### config.mk
export PLATFORM = ihp-sg13g2
export DESIGN_NAME = pipe_addsub
export DESIGN_NICKNAME = d
export VERILOG_FILES = /design/src/rtl/pipe_addsub.sv
export SDC_FILE = /design/constraint.sdc
export NUM_CORES = 1
export LEC_CHECK = 0
export BUFFER_PORTS_ARGS = -buffer_cell sg13g2_buf_1
export CAP_MARGIN = 20
export CORE_MARGIN = 24
export CORE_UTILIZATION = 50
export DETAILED_ROUTE_END_ITERATION = 8
export HOLD_SLACK_MARGIN = 0.08
export PLACE_DENSITY = 0.71
export SYNTH_ARGS = -nofsm -noshare
export SYNTH_HDL_FRONTEND = slang
export SYNTH_SLANG_ARGS = --single-unit
### constraint.sdc
create_clock -name clk -period 4.33 [get_ports clk]
set_input_delay 0.433 -clock clk [delete_from_list [all_inputs] [get_ports clk]]
set_output_delay 0.433 -clock clk [all_outputs]
set_load 0.02 [all_outputs]
### src/rtl/pipe_addsub.sv
// Pipelined two's-complement add/subtract with NZCV flags; the carry chain is cut into STAGES chunks, one per clock.
// Define PIPE_ADDSUB_SAT_EN to enable signed saturation selected by op[1].
module pipe_addsub #(
    parameter int WIDTH  = 64,
    parameter int STAGES = 4
) (
    input  logic             clk,
    input  logic             reset,
    input  logic             in_valid,
    output logic             in_ready,
    input  logic [1:0]       op,
    input  logic [WIDTH-1:0] a,
    input  logic [WIDTH-1:0] b,
    output logic             out_valid,
    input  logic             out_ready,
    output logic [WIDTH-1:0] result,
    output logic             c_flag,
    output logic             v_flag,
    output logic             n_flag,
    output logic             z_flag
);
    localparam int CW = (STAGES > 0) ? (WIDTH / STAGES) : 1;
    localparam logic [WIDTH-1:0] SAT_MAX = {1'b0, {(WIDTH-1){1'b1}}};
    localparam logic [WIDTH-1:0] SAT_MIN = {1'b1, {(WIDTH-1){1'b0}}};

    generate
        if ((STAGES < 1) || (STAGES > WIDTH) || ((WIDTH % STAGES) != 0)) begin : g_bad_params
            $error("pipe_addsub: WIDTH must be a positive multiple of STAGES");
        end
    endgenerate

    logic             adv;
    logic             sat_sel;
    logic             out_valid_reg;
    logic [WIDTH-1:0] result_reg;
    logic             c_reg;
    logic             v_reg;
    logic             n_reg;
    logic             z_reg;

    logic             fin_valid;
    logic [WIDTH-1:0] fin_result;
    logic             fin_c;
    logic             fin_v;
    logic             fin_z;

    // One shared advance: every register moves together, so bubbles never overtake a stalled head.
    assign adv      = ~out_valid_reg | out_ready;
    assign in_ready = adv;

`ifdef PIPE_ADDSUB_SAT_EN
    assign sat_sel = op[1];
`else
    logic sat_unused;
    assign sat_unused = op[1];
    assign sat_sel    = 1'b0;
`endif

    genvar gi;
    generate
        for (gi = 0; gi < STAGES; gi++) begin : g_stage
            localparam int REM_W  = (STAGES - gi) * CW;
            localparam int DONE_W = (gi + 1) * CW;

            logic              valid_in;
            logic [REM_W-1:0]  rem_a;
            logic [REM_W-1:0]  rem_bp;
            logic              carry_in;
            logic              zero_in;
            logic              sat_in;
            logic [CW:0]       chunk_sum;
            logic [DONE_W-1:0] sum_next;
            logic              zero_next;

            // Operands shrink by one chunk per stage while finished sum chunks accumulate below.
            if (gi == 0) begin : g_head
                assign valid_in = in_valid;
                assign rem_a    = a;
                assign rem_bp   = op[0] ? ~b : b;
                assign carry_in = op[0];
                assign zero_in  = 1'b1;
                assign sat_in   = sat_sel;
                assign sum_next = chunk_sum[CW-1:0];
            end else begin : g_body
                assign valid_in = g_stage[gi-1].g_reg.valid_reg;
                assign rem_a    = g_stage[gi-1].g_reg.a_reg;
                assign rem_bp   = g_stage[gi-1].g_reg.bp_reg;
                assign carry_in = g_stage[gi-1].g_reg.carry_reg;
                assign zero_in  = g_stage[gi-1].g_reg.zero_reg;
                assign sat_in   = g_stage[gi-1].g_reg.sat_reg;
                assign sum_next = {chunk_sum[CW-1:0], g_stage[gi-1].g_reg.sum_reg};
            end

            assign chunk_sum = {1'b0, rem_a[CW-1:0]} + {1'b0, rem_bp[CW-1:0]} + (CW+1)'(carry_in);
            assign zero_next = zero_in & (chunk_sum[CW-1:0] == '0);

            if (gi < STAGES - 1) begin : g_reg
                logic                valid_reg;
                logic [REM_W-CW-1:0] a_reg;
                logic [REM_W-CW-1:0] bp_reg;
                logic [DONE_W-1:0]   sum_reg;
                logic                carry_reg;
                logic                zero_reg;
                logic                sat_reg;

                always_ff @(posedge clk) begin
                    if (reset) begin
                        valid_reg <= 1'b0;
                    end else if (adv) begin
                        valid_reg <= valid_in;
                    end
                end

                always_ff @(posedge clk) begin
                    if (adv) begin
                        a_reg     <= rem_a[REM_W-1:CW];
                        bp_reg    <= rem_bp[REM_W-1:CW];
                        sum_reg   <= sum_next;
                        carry_reg <= chunk_sum[CW];
                        zero_reg  <= zero_next;
                        sat_reg   <= sat_in;
                    end
                end
            end else begin : g_tail
                logic a_msb;
                logic bp_msb;
                logic ovf;

                assign a_msb  = rem_a[CW-1];
                assign bp_msb = rem_bp[CW-1];
                assign ovf    = (a_msb ^ sum_next[WIDTH-1]) & ~(a_msb ^ bp_msb);

                assign fin_valid  = valid_in;
                assign fin_c      = chunk_sum[CW];
                assign fin_v      = ovf;
                // A saturated value is never zero, so z only survives on the wrap path.
                assign fin_result = (sat_in & ovf) ? (a_msb ? SAT_MIN : SAT_MAX) : sum_next;
                assign fin_z      = zero_next & ~(sat_in & ovf);
            end
        end
    endgenerate

    always_ff @(posedge clk) begin
        if (reset) begin
            out_valid_reg <= 1'b0;
            result_reg    <= '0;
            c_reg         <= 1'b0;
            v_reg         <= 1'b0;
            n_reg         <= 1'b0;
            z_reg         <= 1'b0;
        end else if (adv) begin
            out_valid_reg <= fin_valid;
            result_reg    <= fin_result;
            c_reg         <= fin_c;
            v_reg         <= fin_v;
            n_reg         <= fin_result[WIDTH-1];
            z_reg         <= fin_z;
        end
    end

    assign out_valid = out_valid_reg;
    assign result    = result_reg;
    assign c_flag    = c_reg;
    assign v_flag    = v_reg;
    assign n_flag    = n_reg;
    assign z_flag    = z_reg;

endmodule

# After elaboration in Yosys (flattened, before gate mapping)
# Cells that the tools add are included.
[classes]
muxes = 1
n_addsub = 8
n_bitwise = 10
reduce_logical = 4
[op_table]
columns = ["operator", "count"]
rows = [
  ["$add 16x16->17", 4],
  ["$add 17x1->17", 4],
  ["$logic_not 16->1", 4],
  ["$mux 64", 1],
  ["$not 64->64", 1],
  ["$and 1x1->1", 4],
  ["$not 1->1", 2],
  ["$xor 1x1->1", 2],
  ["$or 1x1->1", 1],
]
[totals]
wordCells = 47
in_bits = 134
reg_bits = 366
output_inout_bits = 70

# Depth between registers and ports, before layout
# Gate-level depths: netlist of run 1.
[depth]
word_depth = 5
mapped_depth = 19
depth_no_buf = 13

# Worst setup path after synthesis of run 1
# OpenSTA, ideal clock, no wires.
[synth_path]
kind = "in2reg"
start = "input a[4]"
end = "register g_stage[0].g_reg.zero_reg"
cell_stages = 19
arrival_time_ns = 2.205
setup_slack_ns = 1.996
t_required_ns = 4.200
setup_ns = 0.130
path_buffers = 6
path_cell_list = "buf_2 -> and2_1 -> buf_2 -> a21oi_1 -> a22oi_1 -> buf_4 -> nor2_1 -> a221oi_1 -> nand4_1 -> buf_2 -> a21oi_1 -> a221oi_1 -> buf_4 -> or2_1 -> buf_1 -> and2_1 -> nor4_1 -> nand4_1 -> o21ai_1"
[synth_between]
elab_chain_len = 3
[synth_rtl]
columns = ["item", "line_no", "rtl"]
rows = [
  ["start: declaration", "12", "input logic [WIDTH-1:0] a,"],
  ["$add 16x16->17", "94", "assign chunk_sum = {1'b0, rem_a[CW-1:0]} + {1'b0, rem_bp[CW-1:0]} + (CW+1)'(carry_in);"],
  ["$add 17x1->17", "94", ""],
  ["$logic_not 16->1", "95", "assign zero_next = zero_in & (chunk_sum[CW-1:0] == '0);"],
  ["end signal: assignment", "120", "zero_reg <= zero_next;"],
  ["end: declaration", "103", "logic zero_reg;"],
]
# Every way passes these cells.
# A chain may end at the register's enable or synchronous reset.

# Final worst setup path of run 1
[layout_path]
start = "input op[0]"
end = "register g_stage[0].g_reg.zero_reg"
[layout_between]
elab_chain_len = 4
[layout_rtl]
columns = ["item", "line_no", "rtl"]
rows = [
  ["start: declaration", "11", "input logic [1:0] op,"],
  ["$mux 64", "79", "assign rem_bp = op[0] ? ~b : b;"],
  ["$add 16x16->17", "94", ""],
  ["$add 17x1->17 (*)", "94", ""],
  ["$logic_not 16->1 (*)", "95", ""],
]
# Mark *: on every way between the ends. The rest lies on a longest branch, timed or not.

==> flow_metrics.py, run 1 <==
metrics = {
    "finish": {
        "diodes": 0,
        "nets": 2587,
        "fin_util_pct": 59.4,
        "fill_cells": 3451,
        "area_growth_pct": 16.9,
        "multi_input_area_um2": 14300,
        "seq_area_um2": 17900,
        "drive_above_1_share_pct": 2.69,
    },
    "setup_path": {
        "required_ns": 4.52,
        "critPathKind": "input port to flop",
        "worst-path-max-fanout": 8,
        "crit_path_end_kind": "flop",
        "crit_arrival_ns": 3.01,
        "startpoint_type": "input port",
    },
    "timing": {
        "tightest_slew_ns": 0.432,
        "hold_slack_ns": 0.272,
        "hold_viol": 0,
        "worst_clock_skew_ns": 0.0100,
        "max-slew-margin-rel_pct": 82.8,
        "setup_violations": 0,
        "finalCritPeriodShare_pct": 65.1,
        "rsz0062_at_grt": "no",
        "worst_slack_ns": 1.51,
        "max_freq_mhz": 355,
        "drv_fanout": 0,
        "drv_slew": 0,
        "period_needed_ns": 2.82,
        "tns_ns": 0,
    },
    "logic_synthesis": {
        "syn_area_per_cell_um2": 17.8,
        "syn_area_um2": 34100,
        "yosys.area.top_type_share_pct": 52.5,
        "ys_warn_count": 1,
        "synth_seq_cells": 365,
        "synthTopCellsByArea": "dfrbpq_1 53%, mux2_1 11%, nand2_1 5.3%",
        "synth_cell_type_count": 33,
        "synth_top_area_cell": "dfrbpq_1",
        "synth_cells": 1918,
        "ys_seq_area_share_pct": 52.5,
    },
    "grt": {
        "antenna_found_initial": 0,
        "grt_max_degree": 9,
        "overflow": 0,
        "grt_pass1_wl_um": 89700,
        "grt_usage_pct": 7.77,
        "grt_pass1_vias": 13841,
    },
    "clock_network": {
        "root_buffer": "buf_8",
        "clock_latency_ns": 0.32,
        "postCtsHoldBufs": 0,
        "clock_path_buffers": 3,
        "clkTransAtPathRegs_ns": 0.03,
        "numClockSinks": 365,
        "cts_tree": "built",
        "post_cts_resized": 0,
        "cts_buffers": 55,
        "htreeDepth": 3,
        "postCtsSetupBuffers": 0,
    },
    "drt": {
        "vias": 13360,
        "drt-total-wl_um": 57300,
        "ant_nets": 0,
        "via_per_inst": 5.44,
        "detail_route.wl_per_cell_um": 23.4,
        "drc": 0,
        "drt-initial-drc-count": 597,
        "firstDrtPassIters": 5,
    },
    "power": {
        "power-per-cell-area_nw_per_um2": 233,
        "leakage_nw": 1930,
        "p_int_mw": 7.49,
        "switching_share_pct": 19.2,
        "p_sw_mw": 1.78,
        "seqPwrFrac_pct": 58.8,
        "ir_worst_vdd_v": 0.00674,
        "clock_power_share_pct": 29.3,
        "share_comb_of_total_power_pct": 12.0,
    },
    "flow_run": {
        "maxCapViolCount": 0,
    },
    "floorplan": {
        "io_pins": 204,
        "nWellTaps": 0,
        "rows": 68,
        "fp.dieH_um": 309,
        "die_w_um": 309,
        "start_util_pct": 50.8,
        "core_area_um2": 67000,
        "die_area_um2": 95500,
    },
    "place": {
        "gp_congestion": 0.523,
        "post-dp-hpwl_um": 46100,
        "numPortBuffers": 202,
        "place_ws_ns": 1.17,
    },
    "worst_hold_path": {
        "hold_class": "input port to flop",
    },
    "run_status": {
        "status": "finished, final reports clean",
    },
}
area by class of cell:
cell class / instances / area share [%]
Timing Repair Buffer: 318 / 5.80
Inverter: 43 / 0.588
Sequential cell: 365 / 44.9
Tie cell: 365 / 6.65
Clock buffer: 58 / 6.06
Multi-Input combinational cell: 1305 / 36.0
path summary, 6_finish.rpt:
check / from / to / slack, ns / cells past startpoint
hold reg to reg: g_stage[0].g_reg.sum_reg[13] / g_stage[0].g_reg.sum_reg[13] / 0.28 / 2
setup reg to reg: g_stage[1].g_reg.bp_reg[1] / g_stage[2].g_reg.zero_reg / 1.76 / 13
hold / removal: a[31] / g_stage[0].g_reg.a_reg[15] / 0.27 / 3
setup / recovery: op[0] / g_stage[0].g_reg.zero_reg / 1.51 / 16
power groups by stage:
stage | sequential [mW] | combinational [mW] | clock, mW
5_1_grt | 5.51 | 1.25 | 2.88
2_1_floorplan | 5.45 | 0.856 | 0
3_3_place_gp | 5.47 | 1.08 | 0
4_1_cts | 5.46 | 1.12 | 2.76
3_5_place_dp | 5.49 | 1.11 | 0
6_report | 5.45 | 1.11 | 2.71
cell families after synthesis:
group,Yosys count,share of synthesized area [%]
DFF,365,52.5
buffers and inverters,247,5.42
muxes,198,10.5
xor gates and xnor gates,184,7.84
other,1,0.0213
AOI/OAI and AO/OA,352,9.93
and+or+nand+nor,571,13.7
cells in the mapped netlist:
cell type    n
dfrbpq_1   365
nand3_1     21
a22oi_1     23
buf_4        4
nor2_1     128
nor4_2       1
tiehi        1
nor3_2       4
or3_1        4
inv_1       43
xnor2_1    125
nor2b_1     17
or4_1        2
nand4_1     14
a21o_1      15
nand2_1    250
and2_1      30
nor3_1      31
o21ai_1    146
and3_1       7
or2_1       18
buf_1      176
nand3b_1     8
and4_1       3
a21oi_1    151
nand2b_1    21
buf_2       20
mux2_1     198
xor2_1      59
buf_8        4
nor4_1      12
a21oi_2      3
a221oi_1    14
layout by cell type, fill, tap and decap left out:
cell type / count
and3_1: 7
and2_1: 30
mux2_1: 198
or4_1: 2
nor2_1: 128
nand2_1: 250
a21oi_1: 151
a221oi_1: 14
nor2b_1: 17
buf_16: 48
o21ai_1: 146
nor3_1: 31
nor3_2: 4
xor2_1: 59
tiehi: 365
dfrbpq_1: 365
a21oi_2: 3
a21o_1: 15
nand3_1: 21
or3_1: 4
buf_8: 10
nand4_1: 14
inv_1: 43
nor4_2: 1
xnor2_1: 125
nand3b_1: 8
buf_1: 318
nand2b_1: 21
and4_1: 3
a22oi_1: 23
or2_1: 18
nor4_1: 12
through the flow:
step | cells | power, mW | instance area, um2
6_report | 2454 | 9.28 | 39800
5_1_grt | 2454 | 9.63 | 39800
3_5_place_dp | 2396 | 6.61 | 37400
4_1_cts | 2454 | 9.34 | 39800
3_3_place_gp | 2396 | 6.55 | 37400
2_1_floorplan | 2282 | 6.30 | 36700
critical path, cell delays in order:
cell	delay [ns]
buf_1	0.07
buf_1	0.20
buf_1	0.22
buf_1	0.27
nand3_1	0.12
a22oi_1	0.17
nor2_1	0.09
a221oi_1	0.21
nand4_1	0.27
and2_1	0.22
o21ai_1	0.07
nand4_1	0.14
xnor2_1	0.14
and4_1	0.17
nand4_1	0.13
o21ai_1	0.11
routing by layer:
metal	wire length, um	vias up	global-route usage (%)	part of all wire [%]
Metal2	31400	5811	19.5	55
Metal5	8	-	0	0.014
Metal1	-	7385	-	-
Metal4	772	2	0.0315	1.3
Metal3	25100	162	12.3	44
Power figures use the tool's default switching activity.
==> inputs of run 2 (changes only) <==
--- a/config.mk
+++ b/config.mk
@@ -11,7 +11,7 @@
 export CORE_UTILIZATION = 50
 export DETAILED_ROUTE_END_ITERATION = 8
 export HOLD_SLACK_MARGIN = 0.08
-export PLACE_DENSITY = 0.71
+export PLACE_DENSITY = 0.74
 export SYNTH_ARGS = -nofsm -noshare
 export SYNTH_HDL_FRONTEND = slang
 export SYNTH_SLANG_ARGS = --single-unit
==> constraint.sdc (replaced) <==
create_clock -name clk -period 2.3 [get_ports clk]
set_input_delay 0.23 -clock clk [delete_from_list [all_inputs] [get_ports clk]]
set_output_delay 0.23 -clock clk [all_outputs]
set_load 0.02 [all_outputs]
==> run 2 against run 1 <==
Against the previous run:
- clock power grew 89%
- critical path depth shrank 3
- clock skew grew 0.0012 ns
- setup slack lost 1.3 ns
- worst hold slack lost 0.16 ns
- global-route usage grew 0.33 points
- first-iteration DRC count grew 32%
==> flow_metrics.py, run 2 (synthesis results as in run 1) <==
metrics = {
    "setup_path": {
        "critical_path_buf_inv_count": 0,
        "r2r_slack_ns": 0.17,
        "cp_slowest_cell": "dfrbpq_1",
        "reg2regPathDepth": 13,
        "rr_endpoint": "g_stage[2].g_reg.zero_reg",
        "max_stage_delay_ns": 0.21,
        "worst-path-max-fanout": 6,
        "critPathKind": "flop to flop",
        "cp.depth": 13,
        "cp_cell_sequence": "xor2_1 -> and2_2 -> nand4_1 -> and3_1 -> nand4_1 -> nand3_1 -> o21ai_1 -> a21o_1 -> o21ai_1 -> a21oi_2 -> xnor2_1 -> nor4_2 -> a21o_1",
        "crit_path_end_kind": "flop",
        "rr_startpoint": "g_stage[1].g_reg.bp_reg[7]",
        "crit_arrival_ns": 2.34,
        "cp_top_family": "simple AND/OR/NAND/NOR gates",
        "cp-endpoint": "g_stage[2].g_reg.zero_reg",
        "startpoint": "g_stage[1].g_reg.bp_reg[7]",
        "required_ns": 2.52,
        "startpoint_type": "flop",
    },
    "timing": {
        "worst_clock_skew_ns": 0.0112,
        "rsz0062_at_grt": "no",
        "drv_fanout": 0,
        "setup_violations": 0,
        "finalCritPeriodShare_pct": 92.5,
        "hold_viol": 0,
        "drv_slew": 0,
        "max-slew-margin-rel_pct": 87.7,
        "worst_slack_ns": 0.173,
        "hold_slack_ns": 0.113,
        "period_needed_ns": 2.13,
        "max_freq_mhz": 470,
        "tightest_slew_ns": 0.309,
    },
    "drt": {
        "wl_metal2_um": 33700,
        "detail_route.wl_per_cell_um": 23.3,
        "drt-total-wl_um": 60100,
        "firstDrtPassIters": 5,
        "via_per_inst": 5.48,
        "ant_nets": 0,
        "routed.top_layer": "Metal4",
        "wl_metal3_um": 25000,
        "vias": 14148,
        "drc": 0,
        "metal4_length_um": 1310,
        "drt-initial-drc-count": 790,
    },
    "power": {
        "leakage_nw": 1870,
        "switching_share_pct": 19.4,
        "clock_power_share_pct": 29.0,
        "seqPwrFrac_pct": 58.3,
        "p_int_mw": 14.2,
        "p_sw_mw": 3.42,
        "power-per-cell-area_nw_per_um2": 426,
        "ir_worst_vdd_v": 0.00915,
        "total_power_mw": 17.6,
        "share_comb_of_total_power_pct": 12.7,
    },
    "floorplan": {
        "die_area_um2": 95500,
        "io_pins": 204,
        "rows": 68,
        "start_util_pct": 50.8,
        "core_area_um2": 67000,
        "fp.dieH_um": 309,
        "nWellTaps": 0,
        "die_w_um": 309,
    },
    "clock_network": {
        "clock_latency_ns": 0.34,
        "cts_tree": "built",
        "clkTransAtPathRegs_ns": 0.03,
        "cts_buffers": 55,
        "root_buffer": "buf_8",
        "clock_path_buffers": 3,
        "numClockSinks": 365,
        "htreeDepth": 3,
    },
    "grt": {
        "antenna_found_initial": 0,
        "grt_max_degree": 9,
        "overflow": 0,
        "grt_pass1_wl_um": 93200,
        "grt_pass1_vias": 14273,
        "grt_usage_pct": 8.10,
    },
    "place": {
        "numPortBuffers": 202,
        "placedCellCount": 2442,
        "post-dp-hpwl_um": 46700,
        "gp_congestion": 0.531,
        "place_ws_ns": -0.181,
    },
    "finish": {
        "diodes": 0,
        "nets": 2713,
        "area_growth_pct": 21.5,
        "drive_above_1_share_pct": 3.26,
        "final_cell_mix": "365 x tiehi, 365 x buf_1, 363 x dfrbpq_1, 250 x nand2_1, 198 x mux2_1",
        "layout.cells.non_filler": 2580,
    },
    "run_status": {
        "status": "finished, final reports clean",
    },
    "worst_hold_path": {
        "whs_path_depth": 2,
        "hold_class": "input port to flop",
    },
    "flow_run": {
        "maxCapViolCount": 0,
    },
}
-- run 2: changes by cell type in the layout (fill, tap and decap cells not counted), moves of 2 or more --
cell           delta
buf_1            +47
buf_2            +11
dfrbpq_1          -2
dfrbpq_2          +2
dlygate4sd3_1    +67
-- run 2: layer usage --
layer	global-route usage, %	vias to the layer above
Metal2	21.0	6226
Metal5	0	-
Metal1	-	7650
Metal3	12.3	272
Metal4	0.0225	0
-- run 2: worst reg2reg max path, stage delays in order (launching register included) --
cell	delay (ns)
dfrbpq_1	0.21
xor2_1	0.20
and2_2	0.19
nand4_1	0.13
and3_1	0.13
nand4_1	0.05
nand3_1	0.15
o21ai_1	0.15
a21o_1	0.15
o21ai_1	0.11
a21oi_2	0.12
xnor2_1	0.13
nor4_2	0.16
a21o_1	0.13
-- run 2: final cells by class --
class / instances / area, um2
Tie cell: 365 / 2650
Clock buffer: 58 / 2410
Inverter: 43 / 234
Sequential cell: 365 / 17900
Fill cell: 3312 / 25600
Timing Repair Buffer: 444 / 3870
Multi-Input combinational cell: 1305 / 14300
-- run 2: worst min path at each step --
stage                                      from                           to  slack, ns
floorplan           g_stage[0].g_reg.bp_reg[32]  g_stage[0].g_reg.bp_reg[32]       0.26
global placement    g_stage[0].g_reg.bp_reg[43]  g_stage[0].g_reg.bp_reg[43]       0.27
detailed placement  g_stage[0].g_reg.bp_reg[24]  g_stage[0].g_reg.bp_reg[24]       0.28
CTS                                       b[52]  g_stage[0].g_reg.bp_reg[36]       0.08
global route                              b[43]  g_stage[0].g_reg.bp_reg[27]       0.08
finish                                    a[16]    g_stage[0].g_reg.a_reg[0]       0.11
-- run 2: per-stage QoR --
step | cell area, um2 | setup TNS (ns) | util [%]
after global routing | 41400 | 0 | 61.8
after global placement | 37800 | -0.0724 | 56.4
after detailed placement | 37800 | -0.627 | 56.4
after floorplan | 36700 | 0 | -
after CTS | 41100 | 0 | 61.3
final | 41400 | 0 | 61.8
-- run 2: repair_timing --
action / 4_1_cts / 5_1_grt
gates resized for setup: 0 / 7
setup buffers: 0 / 13
hold buffers: 56 / 11
endpoints found under the hold margin: 56 / 11
endpoints found under the setup margin: 0 / 13
-- run 2: power by group through the flow --
stage          sequential, mW  clock [mW]  combinational, mW
6_report                 10.3        5.12               2.25
5_1_grt                  10.4        5.43               2.50
4_1_cts                  10.3        5.19               2.21
3_5_place_dp             10.4           0               2.14
3_3_place_gp             10.3           0               2.07
2_1_floorplan            10.3           0               1.61
